## src/rtl/efuse_pkg.sv

```systemverilog
// Shared eFuse subsystem definitions: array geometry and the read-sequencer state encoding.
package efuse_pkg;

  localparam int EFUSE_ADDR_W = 5;
  localparam int EFUSE_BITS   = 32;

  typedef enum logic [2:0] {
    ST_IDLE   = 3'd0,
    ST_SETUP  = 3'd1,
    ST_STROBE = 3'd2,
    ST_HOLD   = 3'd3,
    ST_FIN    = 3'd4
  } efuse_state_e;

endpackage

```

## src/rtl/efuse_tick_det.sv

```systemverilog
// Turns the divided-clock level into a one-clk tick on each of its rising edges.
module efuse_tick_det (
  input  logic clk,
  input  logic rst_n,
  input  logic clk_div,
  output logic tick
);

  logic clk_div_d;

  // Reset to 1 so a high clk_div at reset release does not look like an edge.
  always_ff @(posedge clk or negedge rst_n) begin
    if (!rst_n) clk_div_d <= 1'b1;
    else        clk_div_d <= clk_div;
  end

  assign tick = clk_div & ~clk_div_d;

endmodule

```

## src/rtl/efuse_rd_ctrl.sv

```systemverilog
// Serial eFuse read sequencer: walks every fuse bit through SETUP/STROBE/HOLD on
// divided-clock ticks and gathers the results into a shadow register.
module efuse_rd_ctrl
  import efuse_pkg::*;
#(
  parameter int ADDR_W       = EFUSE_ADDR_W,
  parameter int DATA_W       = EFUSE_BITS,
  parameter int STROBE_TICKS = 2
) (
  input  logic              clk,
  input  logic              rst_n,
  input  logic              clk_div,
  input  logic              start,
  output logic              busy,
  output logic              done,
  output logic              valid,
  output logic [DATA_W-1:0] data_out,
  output logic              efuse_csb,
  output logic              efuse_load,
  output logic              efuse_strobe,
  output logic [ADDR_W-1:0] efuse_addr,
  input  logic              efuse_dout
);

  localparam logic [3:0]        STROBE_LAST = 4'(STROBE_TICKS - 1);
  localparam logic [ADDR_W-1:0] ADDR_LAST   = ADDR_W'(DATA_W - 1);

  logic tick;

  efuse_state_e      state_q, state_d;
  logic              busy_q, busy_d;
  logic              done_q, done_d;
  logic              valid_q, valid_d;
  logic [DATA_W-1:0] data_q, data_d;
  logic              csb_q, csb_d;
  logic              load_q, load_d;
  logic              strobe_q, strobe_d;
  logic [ADDR_W-1:0] addr_q, addr_d;
  logic [3:0]        scnt_q, scnt_d;

  efuse_tick_det u_tick_det (
    .clk     (clk),
    .rst_n   (rst_n),
    .clk_div (clk_div),
    .tick    (tick)
  );

  always_ff @(posedge clk or negedge rst_n) begin
    if (!rst_n) begin
      state_q  <= ST_IDLE;
      busy_q   <= 1'b0;
      done_q   <= 1'b0;
      valid_q  <= 1'b0;
      data_q   <= '0;
      csb_q    <= 1'b1;
      load_q   <= 1'b0;
      strobe_q <= 1'b0;
      addr_q   <= '0;
      scnt_q   <= '0;
    end else begin
      state_q  <= state_d;
      busy_q   <= busy_d;
      done_q   <= done_d;
      valid_q  <= valid_d;
      data_q   <= data_d;
      csb_q    <= csb_d;
      load_q   <= load_d;
      strobe_q <= strobe_d;
      addr_q   <= addr_d;
      scnt_q   <= scnt_d;
    end
  end

  // Only IDLE and FIN act without a tick; a stalled clk_div freezes the sequence.
  always_comb begin
    state_d  = state_q;
    busy_d   = busy_q;
    done_d   = 1'b0;
    valid_d  = valid_q;
    data_d   = data_q;
    csb_d    = csb_q;
    load_d   = load_q;
    strobe_d = strobe_q;
    addr_d   = addr_q;
    scnt_d   = scnt_q;

    unique case (state_q)
      ST_IDLE: begin
        if (start) begin
          state_d = ST_SETUP;
          busy_d  = 1'b1;
          valid_d = 1'b0;
          addr_d  = '0;
          csb_d   = 1'b0;
          load_d  = 1'b1;
        end
      end
      ST_SETUP: begin
        if (tick) begin
          state_d  = ST_STROBE;
          strobe_d = 1'b1;
          scnt_d   = '0;
        end
      end
      ST_STROBE: begin
        if (tick) begin
          if (scnt_q == STROBE_LAST) begin
            data_d[addr_q] = efuse_dout;
            strobe_d       = 1'b0;
            state_d        = ST_HOLD;
          end else begin
            scnt_d = scnt_q + 4'd1;
          end
        end
      end
      ST_HOLD: begin
        if (tick) begin
          if (addr_q == ADDR_LAST) begin
            state_d = ST_FIN;
          end else begin
            addr_d  = addr_q + 1'b1;
            state_d = ST_SETUP;
          end
        end
      end
      ST_FIN: begin
        csb_d   = 1'b1;
        load_d  = 1'b0;
        addr_d  = '0;
        busy_d  = 1'b0;
        valid_d = 1'b1;
        done_d  = 1'b1;
        state_d = ST_IDLE;
      end
      default: state_d = ST_IDLE;
    endcase
  end

  assign busy         = busy_q;
  assign done         = done_q;
  assign valid        = valid_q;
  assign data_out     = data_q;
  assign efuse_csb    = csb_q;
  assign efuse_load   = load_q;
  assign efuse_strobe = strobe_q;
  assign efuse_addr   = addr_q;

endmodule

```

## config.mk

```make
export PLATFORM = ihp-sg13g2
export DESIGN_NAME = efuse_rd_ctrl
export DESIGN_NICKNAME = d
export VERILOG_FILES = /design/src/rtl/efuse_pkg.sv /design/src/rtl/efuse_tick_det.sv /design/src/rtl/efuse_rd_ctrl.sv
export SDC_FILE = /design/constraint.sdc
export NUM_CORES = 1
export LEC_CHECK = 0
export BUFFER_PORTS_ARGS = -buffer_cell sg13g2_buf_1
export CAP_MARGIN = 0
export CORE_MARGIN = 25
export CORE_UTILIZATION = 60
export CTS_CLUSTER_DIAMETER = 40
export DETAILED_ROUTE_END_ITERATION = 6
export PLACE_DENSITY = 0.87
export SLEW_MARGIN = 10
export SYNTH_ARGS = -nofsm -noshare
export SYNTH_HDL_FRONTEND = slang
export SYNTH_HIERARCHICAL = 1
export SYNTH_SLANG_ARGS = --single-unit
```

## constraint.sdc

```tcl
create_clock -name clk -period 1.7 [get_ports clk]
set_input_delay 0.17 -clock clk [delete_from_list [all_inputs] [get_ports clk]]
set_output_delay 0.17 -clock clk [all_outputs]
set_load 0.005 [all_outputs]
```

## ihp-sg13g2_excerpts/config.mk

```make
# From ihp-sg13g2/config.mk (excerpt)
# A value set with ?= is a default, which the design's own settings replace.
export DONT_USE_CELLS += \
sg13g2_lgcp_1 \
sg13g2_sighold \
sg13g2_slgcp_1 \
sg13g2_dfrbp_2
export IO_PLACER_V ?= Metal2
export IO_PLACER_H ?= Metal3
export CORE_MARGIN ?= 17.5
export PLACE_DENSITY ?= 0.65
export MIN_ROUTING_LAYER    ?= Metal2
export MAX_ROUTING_LAYER    ?= Metal5
```

## ihp-sg13g2_excerpts/tech.lef

```lef
# From ihp-sg13g2/lef/sg13g2_tech.lef (excerpt)
LAYER Metal1
  TYPE ROUTING ;
  DIRECTION HORIZONTAL ;
  PITCH 0.42 ;
  WIDTH 0.16 ;
END Metal1
LAYER Metal2
  TYPE ROUTING ;
  DIRECTION VERTICAL ;
  PITCH 0.48 ;
  WIDTH 0.20 ;
END Metal2
LAYER Metal3
  TYPE ROUTING ;
  DIRECTION HORIZONTAL ;
  PITCH 0.42 ;
  WIDTH 0.20 ;
END Metal3
LAYER Metal4
  TYPE ROUTING ;
  DIRECTION VERTICAL ;
  PITCH 0.48 ;
  WIDTH 0.20 ;
END Metal4
LAYER Metal5
  TYPE ROUTING ;
  DIRECTION HORIZONTAL ;
  PITCH 0.42 ;
  WIDTH 0.20 ;
END Metal5
# From ihp-sg13g2/lef/sg13g2_stdcell.lef (excerpt)
SITE CoreSite
  CLASS CORE ;
  SIZE 0.48 BY 3.78 ;
END CoreSite
```

## ihp-sg13g2_excerpts/setRC.tcl

```tcl
# From ihp-sg13g2/setRC.tcl (excerpt)
# kohm/um and pF/um, for estimates until the routed wires are extracted.
set_layer_rc -layer Metal2 -resistance 2.53519E-03 -capacitance 1.69121E-04
set_layer_rc -layer Metal3 -resistance 1.54329E-03 -capacitance 1.82832E-04
set_layer_rc -layer Metal4 -resistance 6.31424E-04 -capacitance 1.66454E-04
set_layer_rc -layer Metal5 -resistance 6.84051E-04 -capacitance 8.57431E-05
set_wire_rc -signal -resistance 2.07259E-03 -capacitance 1.73072E-04
set_wire_rc -clock -resistance 2.48603E-03 -capacitance 1.44812E-04
```

## ihp-sg13g2_excerpts/cells.lib

```liberty
/* Excerpt of the cell library that the flow read, with its values unchanged. It holds, for a
   selection of cell families, the type with the most instances after synthesis of the first run. It
   also covers part of the worst setup path after synthesis of the first run. Some of that path's
   arcs have their delay table, in full. Other cells, attributes and tables are omitted. */
/* ihp-sg13g2/lib/sg13g2_stdcell_typ_1p20V_25C.lib */
library (sg13g2_stdcell_typ_1p20V_25C) {
  delay_model : table_lookup;
  capacitive_load_unit (1,pf);
  leakage_power_unit : "1pW";
  time_unit : "1ns";
  voltage_unit : "1V";
  nom_temperature : 25;
  nom_voltage : 1.2;
  operating_conditions (sg13g2_stdcell_typ_1p20V_25C) {
    process : 1;
    temperature : 25;
    voltage : 1.2;
  }
  lu_table_template (TIMING_DELAY_7x7ds1) {
    variable_1 : input_net_transition;
    variable_2 : total_output_net_capacitance;
  }
  cell (sg13g2_buf_16) {
    area : 45.36;
    pin (X) {
      direction : "output";
      function : "A";
      max_capacitance : 4.8;
      timing () {
        related_pin : "A";
        timing_sense : positive_unate;
        timing_type : combinational;
        cell_fall (TIMING_DELAY_7x7ds1) {
          index_1 ("0.0186, 0.0966, 0.174, 0.3294, 0.6408, 1.263, 2.5074");
          index_2 ("0.001, 0.3744, 0.624, 1.0368, 1.728, 2.88, 4.8");
          values ( \
            "0.0631229, 0.12956, 0.165312, 0.223308, 0.320019, 0.480939, 0.749005", \
            "0.100157, 0.167888, 0.203552, 0.261638, 0.358405, 0.519348, 0.78702", \
            "0.124746, 0.194519, 0.230303, 0.288416, 0.385101, 0.546034, 0.813954", \
            "0.160312, 0.234926, 0.270804, 0.328902, 0.425571, 0.586231, 0.854067", \
            "0.208986, 0.292811, 0.329244, 0.386726, 0.482565, 0.643289, 0.910704", \
            "0.26891, 0.367907, 0.406347, 0.464199, 0.560185, 0.719694, 0.985989", \
            "0.346639, 0.465055, 0.50836, 0.569306, 0.66554, 0.826143, 1.0922" \
          );
        }
      }
    }
    pin (A) {
      direction : "input";
      capacitance : 0.0170499;
      rise_capacitance : 0.0173358;
      fall_capacitance : 0.016764;
    }
  }
  cell (sg13g2_dfrbpq_1) {
    area : 48.9888;
    cell_leakage_power : 510.516;
    pin (Q) {
      direction : "output";
      function : "IQ";
      max_capacitance : 0.3;
    }
    pin (CLK) {
      direction : "input";
      capacitance : 0.00276968;
      rise_capacitance : 0.00296935;
      fall_capacitance : 0.00253673;
    }
    pin (D) {
      direction : "input";
      capacitance : 0.00141962;
      rise_capacitance : 0.00140953;
      fall_capacitance : 0.00142972;
    }
    pin (RESET_B) {
      direction : "input";
      capacitance : 0.00508666;
      rise_capacitance : 0.00509659;
      fall_capacitance : 0.00507838;
    }
    ff (IQ,IQN) {
      clear : "RESET_B'";
      clocked_on : "CLK";
      next_state : "D";
    }
  }
  cell (sg13g2_mux2_1) {
    area : 18.144;
    cell_leakage_power : 246.339;
    pin (X) {
      direction : "output";
      function : "(!S*A0)+(S*A1)";
      max_capacitance : 0.3;
    }
    pin (A0) {
      direction : "input";
      capacitance : 0.00278055;
      rise_capacitance : 0.00282301;
      fall_capacitance : 0.00273808;
    }
    pin (A1) {
      direction : "input";
      capacitance : 0.00288461;
      rise_capacitance : 0.0029269;
      fall_capacitance : 0.00284232;
    }
    pin (S) {
      direction : "input";
      capacitance : 0.00505031;
      rise_capacitance : 0.00509659;
      fall_capacitance : 0.00500403;
    }
  }
  cell (sg13g2_nand4_1) {
    area : 10.8864;
    cell_leakage_power : 91.5718;
    pin (Y) {
      direction : "output";
      function : "!(A*B*C*D)";
      max_capacitance : 0.3;
    }
    pin (A) {
      direction : "input";
      capacitance : 0.00287103;
      rise_capacitance : 0.00290247;
      fall_capacitance : 0.00283958;
    }
    pin (B) {
      direction : "input";
      capacitance : 0.00301034;
      rise_capacitance : 0.00310698;
      fall_capacitance : 0.00291369;
    }
    pin (C) {
      direction : "input";
      capacitance : 0.00302907;
      rise_capacitance : 0.00313842;
      fall_capacitance : 0.00291972;
    }
    pin (D) {
      direction : "input";
      capacitance : 0.00299934;
      rise_capacitance : 0.00312127;
      fall_capacitance : 0.00287742;
    }
  }
  cell (sg13g2_nor4_2) {
    area : 21.7728;
    cell_leakage_power : 199.535;
    pin (Y) {
      direction : "output";
      function : "!(A+B+C+D)";
      max_capacitance : 0.6;
      timing () {
        related_pin : "B";
        timing_sense : negative_unate;
        timing_type : combinational;
        cell_rise (TIMING_DELAY_7x7ds1) {
          index_1 ("0.0186, 0.0966, 0.174, 0.3294, 0.6408, 1.263, 2.5074");
          index_2 ("0.001, 0.0468, 0.078, 0.1296, 0.216, 0.36, 0.6");
          values ( \
            "0.106402, 0.381209, 0.565723, 0.870422, 1.38039, 2.23012, 3.64633", \
            "0.131772, 0.407908, 0.592791, 0.898184, 1.40872, 2.25888, 3.6756", \
            "0.148284, 0.429142, 0.614416, 0.91995, 1.43094, 2.28123, 3.69725", \
            "0.171035, 0.469407, 0.655678, 0.961455, 1.47611, 2.32276, 3.73989", \
            "0.198486, 0.541047, 0.735455, 1.04524, 1.55715, 2.40812, 3.82583", \
            "0.229612, 0.652975, 0.869757, 1.19948, 1.724, 2.5772, 3.99471", \
            "0.283305, 0.82364, 1.08197, 1.45514, 2.02385, 2.90841, 4.33699" \
          );
        }
      }
    }
    pin (A) {
      direction : "input";
      capacitance : 0.00575888;
      rise_capacitance : 0.00569235;
      fall_capacitance : 0.0058254;
    }
    pin (B) {
      direction : "input";
      capacitance : 0.00571716;
      rise_capacitance : 0.00569981;
      fall_capacitance : 0.0057345;
    }
    pin (C) {
      direction : "input";
      capacitance : 0.00567206;
      rise_capacitance : 0.00570015;
      fall_capacitance : 0.00564397;
    }
    pin (D) {
      direction : "input";
      capacitance : 0.00553397;
      rise_capacitance : 0.00571868;
      fall_capacitance : 0.00534926;
    }
  }
}
```

; Use of the excerpt's cells after synthesis of the first run
[synth_cell_usage]
columns = cell_type, count, total_area_um2
row1 = dfrbpq_1, 50, 2449.4
row2 = mux2_1, 33, 598.8
row3 = nand4_1, 16, 174.2
row4 = nor4_2, 10, 217.7
row5 = buf_16, 2, 90.7
row6 = other types (25), 120, 1108.5
row7 = total, 231, 4639.3

; Worst setup path after synthesis of the first run, arc by arc
; OpenSTA, ideal clock, no wires.
[synth_path_start]
path_kind = input to register
input_arrival_ns = 0.1700
[synth_path_arcs]
columns = cell_type, pins, edge_in_out, in_slew_ns, fanout, output_load_pF, cell_delay_ns
row1 = and2_1, A->X, rise->rise, 0.0000, 5, 0.0146, 0.1001
row2 = nor2b_2, B_N->Y, rise->rise, 0.0710, 4, 0.0119, 0.1363
row3 = nand4_1, C->Y, rise->fall, 0.0688, 1, 0.0036, 0.1162
row4 = buf_4, A->X, fall->fall, 0.0839, 7, 0.0348, 0.1175
row5 = buf_16, A->X, fall->fall, 0.0427, 10, 0.0564, 0.0845
row6 = nor4_2, B->Y, fall->rise, 0.0272, 1, 0.0051, 0.1338
row7 = mux2_1, S->X, rise->fall, 0.1177, 1, 0.0014, 0.1791
[synth_capture]
arrival_time_ns = 1.0375
t_required_ns = 1.5777
slack_ns = 0.5403

==> impl_results.md, run 1 <==
- Largest net degree at the start of global routing: 9
- Clock root buffer: buf_4
- FP Rows: 22
- Grt ovf: 0
- Critical path type: flop to flop
- Cells on worst reg2reg path: 6
- DRT Metal2 WL: 4300 um
- CP Cell Sequence: and2_1, nor2b_2, nand4_1, buf_1, nor4_2, mux2_1
- Setup Fix Bufs, Post-CTS: 0
- Vias per Instance: 6.26
- Syn_area_per_cell: 20.1 um2
- Worst Path Required: 1.82 ns
- # IOs: 48
- CTS Sinks: 50
- Slowest stage delay, CP: 0.25 ns
- Hold Path Stages: 2
- Clk buf depth: 2
- Reg2reg setup slack: 0.23 ns
- Maximum fanout along the worst path: 8
- Clk pwr share: 15.5%
- Setup Viol. Count Final: 0
- Initial DRC Count: 140
- Tightest Hold Check Type: input port to flop
- Placed inst area: 4940 um2
- WL Metal4: 203 um
- Switch share: 25.3%
- Chip height: 138 um
- Resize count post-CTS: 0
- H-tree level count: 3
- Slowest CP cell: nand4_1
- VDD IR max: 8.66 mV
- Util after Layout: 70.2%
- Post-Synthesis Cell Area: 4640 um2
- Number of register bits inferred by synthesis: 50
- Die area: 19000 um2
- Routed Antenna Nets: 0
- Unrepaired setup endpoints after global routing: false
- Fin crit share: 86.5%
- TAP cells: 0
- Die span in x: 138 um
- Startpoint types: flop
- MaxCap Viol Count: 0
- Crit. End Element: flop
- GPL Wtd Cong: 0.497
- Fraction of layout cells with a size suffix above 1: 7.92%
- Crit path from: u_tick_det/clk_div_d
- Total wire length: 8050 um
- Worst skew pair latency: 0.23 ns
- Clk_skew: 0.00845 ns
- Crit path time final: 1.47 ns
- DRC viols: 0
- Wire length per cell: 26.6 um
- Logic pwr share: 21.5%
- Hold_buf cts: 0
- Reg area: 2450 um2
- Status: finished, final reports clean
- Worst-case hold slack: 0.0538 ns
- Worst slew pin tran: 0.251 ns
- Synth cell types: 30
- Initial Util: 63.9%
- Pwr Density: 582 nW/um2
- Crit path DAT: 1.59 ns
- Max-fanout violation count: 0
- Int Power: 2.22 mW
- Worst-path clk slew: 0.05 ns
- Post-synthesis sequential area ratio: 52.8%
- RR Endpoint: data_out[10]
- Cell count after synthesis: 231
- Max Slew Vio Count: 0
- Core Area: 7260 um2
- Slew headroom: 90.0%
- CTS buffer count: 9
- Ys Warns: 4
- Vias in the first global route: 2002
- R2R Path Start: u_tick_det/clk_div_d
- Syn Nets: 236
- Setup TNS: 0 ns
- FMAX: 680 MHz
- Area Growth Syn to Fin: 9.93%
- Leak: 160 nW
- Design area: 5100 um2
- Fill cells: 338
- Vias: 1896
- Drt pass-1 iters: 4
- Final hold viol count: 0
- CP endpoint: data_out[10]
- Reg power frac: 63.0%
- Final #Nets: 304
- Antenna violations before repair: 0
- Area taken by multi-input logic gates: 1890 um2
- Hpwl dp: 6450 um
- Sw Pwr: 0.752 mW
- Buffers on Ports: 47
- Antenna cells: 0
- CTS tree: done
- Metal3 WL: 3550 um
- GRT Util Overall: 5.92%
- First-pass GRT wire length: 12800 um
[routing by layer]
layer | up-vias | global-route usage (%) | share of wire, %
Metal3 | 36 | 8.98 | 44
Metal5 | - | 0 | 0
Metal1 | 1005 | - | -
Metal2 | 855 | 15.4 | 53
Metal4 | 0 | 0 | 2.5
[final cells by class]
class,count,area share (%)
clock buffers,9,2.56
clock inverters,6,0.640
inverters,7,0.747
multi-input cells,154,37.0
flip-flops and latches,50,48.0
repair buffers,77,11.0
[through the flow]
step	cells	setup slack (ns)	power, mW
6_report	303	0.230	2.97
5_1_grt	303	0.138	3.12
4_1_cts	303	0.253	2.99
3_5_place_dp	288	0.192	2.53
3_3_place_gp	288	0.258	2.49
2_1_floorplan	231	0.540	2.34
[cell usage in the layout (no fill, tap or decap)]
master	n
nor3_1	6
and3_1	3
a21oi_1	10
nand2b_1	6
nand3_1	3
nor4_1	6
mux2_1	33
or2_1	3
and4_1	2
xnor2_1	2
buf_4	9
nor2_2	1
nand3b_1	1
and2_1	6
nand4_1	16
o21ai_1	7
buf_2	1
a221oi_1	2
a21o_1	2
dfrbpq_1	50
nor2b_2	3
nand2_1	16
inv_1	13
nor4_2	10
nor2b_1	5
a22oi_1	2
nor2_1	9
buf_1	76
[worst min path at each step]
stage / end / startpoint
2_1_floorplan: u_tick_det/clk_div_d / clk_div
3_3_place_gp: efuse_csb / efuse_csb
3_5_place_dp: efuse_csb / efuse_csb
4_1_cts: u_tick_det/clk_div_d / clk_div
5_1_grt: u_tick_det/clk_div_d / clk_div
6_report: u_tick_det/clk_div_d / clk_div
[cells in the mapped netlist]
| library cell | count | area, um2 |
|---|---|---|
| nand4_1 | 16 | 174 |
| mux2_1 | 33 | 599 |
| a21oi_1 | 10 | 90.7 |
| o21ai_1 | 7 | 63.5 |
| nor4_2 | 10 | 218 |
| nand3_1 | 3 | 27.2 |
| nor2b_2 | 3 | 38.1 |
| nand2_1 | 16 | 116 |
| buf_8 | 1 | 23.6 |
| dfrbpq_1 | 50 | 2450 |
| nor2_1 | 9 | 65.3 |
| and4_1 | 2 | 29.0 |
| a21o_1 | 2 | 25.4 |
| buf_1 | 9 | 65.3 |
| buf_4 | 2 | 29.0 |
| nand3b_1 | 1 | 12.7 |
| a22oi_1 | 2 | 21.7 |
| nor2b_1 | 5 | 45.4 |
| nor4_1 | 6 | 65.3 |
| or2_1 | 3 | 27.2 |
| buf_2 | 6 | 54.4 |
| nand2b_1 | 6 | 54.4 |
| and3_1 | 3 | 38.1 |
| inv_1 | 7 | 38.1 |
| nor2_2 | 1 | 10.9 |
| nor3_1 | 6 | 54.4 |
| a221oi_1 | 2 | 29.0 |
| and2_1 | 6 | 54.4 |
| xnor2_1 | 2 | 29.0 |
| buf_16 | 2 | 90.7 |
[critical path: cells and delay by family, from the launching register on]
kind                   cells  cell delay (ns)
AND/OR/NAND/NOR            4             0.73
buffers and inverters      1             0.25
multiplexers               1             0.20
flip-flops                 1             0.18
[power groups by stage]
| stage | Sequential [mW] | Clock (mW) | Combinational [mW] |
|---|---|---|---|
| global route | 1.89 | 0.520 | 0.712 |
| detailed placement | 1.90 | 0 | 0.634 |
| floorplan | 1.88 | 0 | 0.464 |
| CTS | 1.87 | 0.476 | 0.637 |
| global placement | 1.89 | 0 | 0.604 |
| finish | 1.87 | 0.461 | 0.637 |
[cells by family (layout without fill, tap and decap cells)]
logic type,Yosys count,in the layout,synth area share [%]
simple gates,96,96,22.2
flops,50,50,52.8
mux,33,33,12.9
buf+inv,27,99,6.49
compound gates,23,23,4.97
xor+xnor,2,2,0.626
[registers in the layout, summed over array words and instances (netlist names)]
signal / flops
efuse_load: 1
done: 1
efuse_addr: 5
valid: 1
u_tick_det/clk_div_d: 1
scnt_q: 4
state_q: 3
efuse_csb: 1
data_out: 32
efuse_strobe: 1
(Power assumes the default switching activity.)
==> inputs of run 2 (changes only) <==
Settings changed: CELL_PAD_IN_SITES_DETAIL_PLACEMENT set to 1, CELL_PAD_IN_SITES_GLOBAL_PLACEMENT set to 2, CORE_MARGIN 25 to not set, CORE_UTILIZATION 60 to 42, PLACE_DENSITY 0.87 to not set, PLACE_DENSITY_LB_ADDON set to 0.1.
==> impl_results.md, run 2 (synthesis results as in run 1) <==
- Hold Path Stages: 2
- R2R Path Start: u_tick_det/clk_div_d
- Family with the most delay on the worst path: simple AND/OR/NAND/NOR gates
- Crit path from: u_tick_det/clk_div_d
- Reg power frac: 63.2%
- Clock root buffer: buf_4
- First-pass GRT wire length: 13800 um
- Clk pwr share: 15.7%
- Antenna violations before repair: 0
- VDD IR max: 7.61 mV
- Resize count post-CTS: 0
- Worst-path clk slew: 0.05 ns
- Setup Viol. Count Final: 0
- Slowest CP cell: buf_1
- Slew headroom: 90.2%
- Drt pass-1 iters: 4
- Worst-case hold slack: 0.0558 ns
- TAP cells: 0
- Largest net degree at the start of global routing: 9
- Max Slew Vio Count: 0
- H-tree level count: 3
- MaxCap Viol Count: 0
- Final #Nets: 303
- CTS Sinks: 50
- Int Power: 2.22 mW
- Startpoint types: flop
- Worst skew pair latency: 0.24 ns
- FP Rows: 27
- CP Cell Sequence: and2_1, nor2b_2, nand4_1, buf_2, buf_1, nor4_2, mux2_1
- Sw Pwr: 0.750 mW
- Core Area: 10700 um2
- Status: finished, final reports clean
- Worst slew pin tran: 0.246 ns
- Initial DRC Count: 91
- Maximum fanout along the worst path: 8
- Commonest cells after routing, fill and taps aside: 73 x buf_1, 50 x dfrbpq_1, 33 x mux2_1
- Setup Fix Bufs, Post-CTS: 0
- Routed Antenna Nets: 0
- GPL Wtd Cong: 0.466
- Clk_skew: 0.00717 ns
- Vias per Instance: 6.17
- Worst Path Required: 1.82 ns
- Logic pwr share: 21.1%
- CTS tree: done
- # IOs: 48
- Worst slack, placed: 0.228 ns
- RR Endpoint: data_out[9]
- Total wire length: 8360 um
- Slowest stage delay, CP: 0.19 ns
- Grt ovf: 0
- Hpwl dp: 6510 um
- Vias: 1862
- Unrepaired setup endpoints after global routing: false
- CP Buf/Inv Count: 2
- WHS Endpoint: u_tick_det/clk_div_d
- Wire length per cell: 27.7 um
- Vias in the first global route: 2138
- DRC viols: 0
- Area Growth Syn to Fin: 9.86%
- Commonest non-fill, non-tap cell in the layout: buf_1
- Antenna cells: 0
- Cells on worst reg2reg path: 7
- FMAX: 712 MHz
- Leak: 347 nW
- Fin crit share: 82.6%
- Pwr Density: 582 nW/um2
- Final WS setup: 0.295 ns
- Hold_buf cts: 0
- Chip height: 140 um
- Setup TNS: 0 ns
- Critical Path Stages: 7
- Clk buf depth: 2
- Fraction of layout cells with a size suffix above 1: 8.61%
- Tightest Hold Check Type: input port to flop
- Crit. End Element: flop
- Crit path DAT: 1.53 ns
- Reg2reg setup slack: 0.30 ns
- Critical path type: flop to flop
- Max-fanout violation count: 0
- Hold Startpoint: clk_div
- Switch share: 25.3%
- GRT Util Overall: 6.19%
- Buffers on Ports: 47
- Die span in x: 140 um
- Die area: 19600 um2
- Max reg flops: 32
- CTS buffer count: 9
- Initial Util: 43.4%
- Final hold viol count: 0
- Crit path time final: 1.40 ns
run 2: cell count changes in the layout (fill, tap and decap cells not counted), sizes merged:
cell,delta
buf,-1
run 2: per-layer routing:
layer	vias up	GRT usage (%)	wire, um
Metal5	-	0	0
Metal3	8	9.89	3760
Metal4	0	0	34
Metal1	1006	-	-
Metal2	848	15.5	4570
run 2: metrics by stage:
stage | total power [mW] | util [%] | std cells | instance area [um2]
2_1_floorplan | 2.34 | - | 231 | 4640
3_3_place_gp | 2.53 | 46.2 | 287 | 4930
3_5_place_dp | 2.54 | 46.2 | 287 | 4930
4_1_cts | 3.00 | 47.7 | 302 | 5100
5_1_grt | 3.15 | 47.7 | 302 | 5100
6_report | 2.97 | 47.7 | 302 | 5100
run 2: final cells by class:
class,instances,area [um2]
fill,710,5580
inverter,7,38.1
clock buffer,9,131
timing repair buffer,76,557
sequential,50,2450
multi-input combinational,154,1890
clock inverter,6,32.7
run 2: power groups by stage:
stage                     Sequential (mW)  Clock, mW  Combinational (mW)
after floorplan                      1.88          0               0.464
after global placement               1.90          0               0.630
after detailed placement             1.90          0               0.635
after CTS                            1.88      0.483               0.639
after global routing                 1.89      0.528               0.727
final                                1.88      0.466               0.628
run 2: how the worst max path moves through the flow:
stage,to,slack (ns)
3_5_place_dp,data_out[9],0.23
5_1_grt,data_out[4],0.17
6_report,data_out[9],0.30
2_1_floorplan,data_out[11],0.54
3_3_place_gp,data_out[8],0.26
4_1_cts,data_out[4],0.28
==> inputs of run 3 (changes only) <==
Settings changed: CORE_UTILIZATION 42 to 39.
Clock period 1.7 ns to 1.35 ns, I/O delays scaled along.
==> impl_results.md, run 3 (synthesis results as in run 1) <==
- Die area: 20800 um2
- Startpoint types: flop
- Slowest stage delay, CP: 0.20 ns
- Status: finished, final reports clean
- CP Cell Sequence: and2_1, nor2b_2, nand4_1, buf_2, buf_1, nor4_1, mux2_1
- Critical path type: flop to flop
- Core Area: 11500 um2
- First-pass GRT wire length: 14000 um
- Crit path DAT: 1.37 ns
- Maximum fanout along the worst path: 8
- Setup Viol. Count Final: 0
- Sw Pwr: 0.973 mW
- Drt pass-1 iters: 4
- TAP cells: 0
- Commonest cells after routing, fill and taps aside: 77 x buf_1, 50 x dfrbpq_1, 33 x mux2_1
- Critical Path Stages: 7
- Reg area: 2450 um2
- GRT Util Overall: 5.96%
- Worst-path clk slew: 0.05 ns
- Largest net degree at the start of global routing: 9
- Reg power frac: 61.9%
- Vias: 1910
- Cells on worst reg2reg path: 7
- DP Cell Count: 293
- Total wire length: 8560 um
- Leak: 388 nW
- Pwr Density: 726 nW/um2
- Setup TNS: 0 ns
- Clk_skew: 0.00843 ns
- DRC viols: 0
- GPL Wtd Cong: 0.483
- Slew headroom: 90.0%
- Crit. End Element: flop
- Final hold viol count: 0
- Final #Nets: 311
- Total power: 3.79 mW
- Worst skew pair latency: 0.24 ns
- Worst-case hold slack: 0.0201 ns
- Initial Util: 40.4%
- CTS buffer count: 9
- Vias per Instance: 6.16
- Int Power: 2.81 mW
- Slowest CP cell: mux2_1
- Commonest non-fill, non-tap cell in the layout: buf_1
- Max reg flops: 32
- Hold Path Stages: 2
- Fin crit share: 92.6%
- Unrepaired setup endpoints after global routing: false
- Grt ovf: 0
- MaxCap Viol Count: 0
- Antenna violations before repair: 0
- Routed Antenna Nets: 0
- Family with the most delay on the worst path: simple AND/OR/NAND/NOR gates
- Buffers on Ports: 47
- Antenna cells: 0
- Worst Path Required: 1.47 ns
- Non-filler cells, final: 310
- Crit path time final: 1.25 ns
- VDD IR max: 8.97 mV
- Max-fanout violation count: 0
- Clock root buffer: buf_4
- CTS Sinks: 50
- Fraction of layout cells with a size suffix above 1: 10.0%
- Logic pwr share: 22.1%
- Chip height: 144 um
- Clk buf depth: 2
- FMAX: 800 MHz
- Max Slew Vio Count: 0
- # IOs: 48
- Area taken by multi-input logic gates: 1900 um2
- Initial DRC Count: 130
- CTS tree: done
- Worst slew pin tran: 0.250 ns
- Switch share: 25.7%
- Area Growth Syn to Fin: 12.5%
- H-tree level count: 3
- Vias in the first global route: 2094
- Fill cells: 782
- Hpwl dp: 6720 um
- Tightest Hold Check Type: input port to flop
- FP Rows: 28
- Clk pwr share: 15.9%
- Die span in x: 144 um
- CP Buf/Inv Count: 2
- Wire length per cell: 27.6 um
==> run 3: final cells by class <==
class | instances | area share (%)
multi-input cells | 154 | 36.4
clock buffers | 9 | 2.50
clock inverters | 6 | 0.626
repair buffers | 84 | 12.8
flip-flops and latches | 50 | 46.9
inverters | 7 | 0.730
==> run 3: path summary, 6_finish.rpt <==
path / start / to / slack, ns
hold reg to reg: efuse_csb / efuse_csb / 0.29
setup reg to reg: u_tick_det/clk_div_d / data_out[1] / 0.1
min in group asynchronous: rst_n / scnt_q[2] / 0.28
max in group asynchronous: rst_n / data_out[31] / 0.78
setup / recovery: u_tick_det/clk_div_d / data_out[1] / 0.1
hold / removal: clk_div / u_tick_det/clk_div_d / 0.02
==> run 3: worst register-to-register path, stage delays in order (launching register included) <==
cell and delay, ns:
dfrbpq_1 0.18, and2_1 0.09, nor2b_2 0.14, nand4_1 0.12
buf_2 0.14, buf_1 0.09, nor4_1 0.17, mux2_1 0.20
==> run 3: stage by stage <==
| step | instance area, um2 | setup WS [ns] | util [%] |
|---|---|---|---|
| 2_1_floorplan | 4640 | 0.194 | - |
| 3_3_place_gp | 5030 | 0.0459 | 43.8 |
| 3_5_place_dp | 5030 | 0.0463 | 43.8 |
| 4_1_cts | 5190 | 0.0561 | 45.2 |
| 5_1_grt | 5220 | 0.00473 | 45.4 |
| 6_report | 5220 | 0.0999 | 45.4 |
==> run 3: routing by layer <==
metal / GRT usage, % / up-vias / routed length, um
Metal1: - / 1025 / -
Metal2: 14.7 / 864 / 4530
Metal3: 9.73 / 21 / 3960
Metal4: 0 / 0 / 64
Metal5: 0 / - / 0
==> run 3: power by group through the flow <==
stage,Clock [mW],Combinational [mW],Sequential [mW]
finish,0.604,0.838,2.34
global route,0.685,0.957,2.36
CTS,0.625,0.848,2.34
detailed placement,0,0.843,2.38
global placement,0,0.836,2.37
floorplan,0,0.584,2.36
==> run 3: what timing repair did <==
| item | in CTS | in global routing |
|---|---|---|
| hold buffers | 0 | 0 |
| setup buffers | 0 | 2 |
| gates resized for setup | 0 | 1 |
| setup endpoints to repair | 0 | 10 |
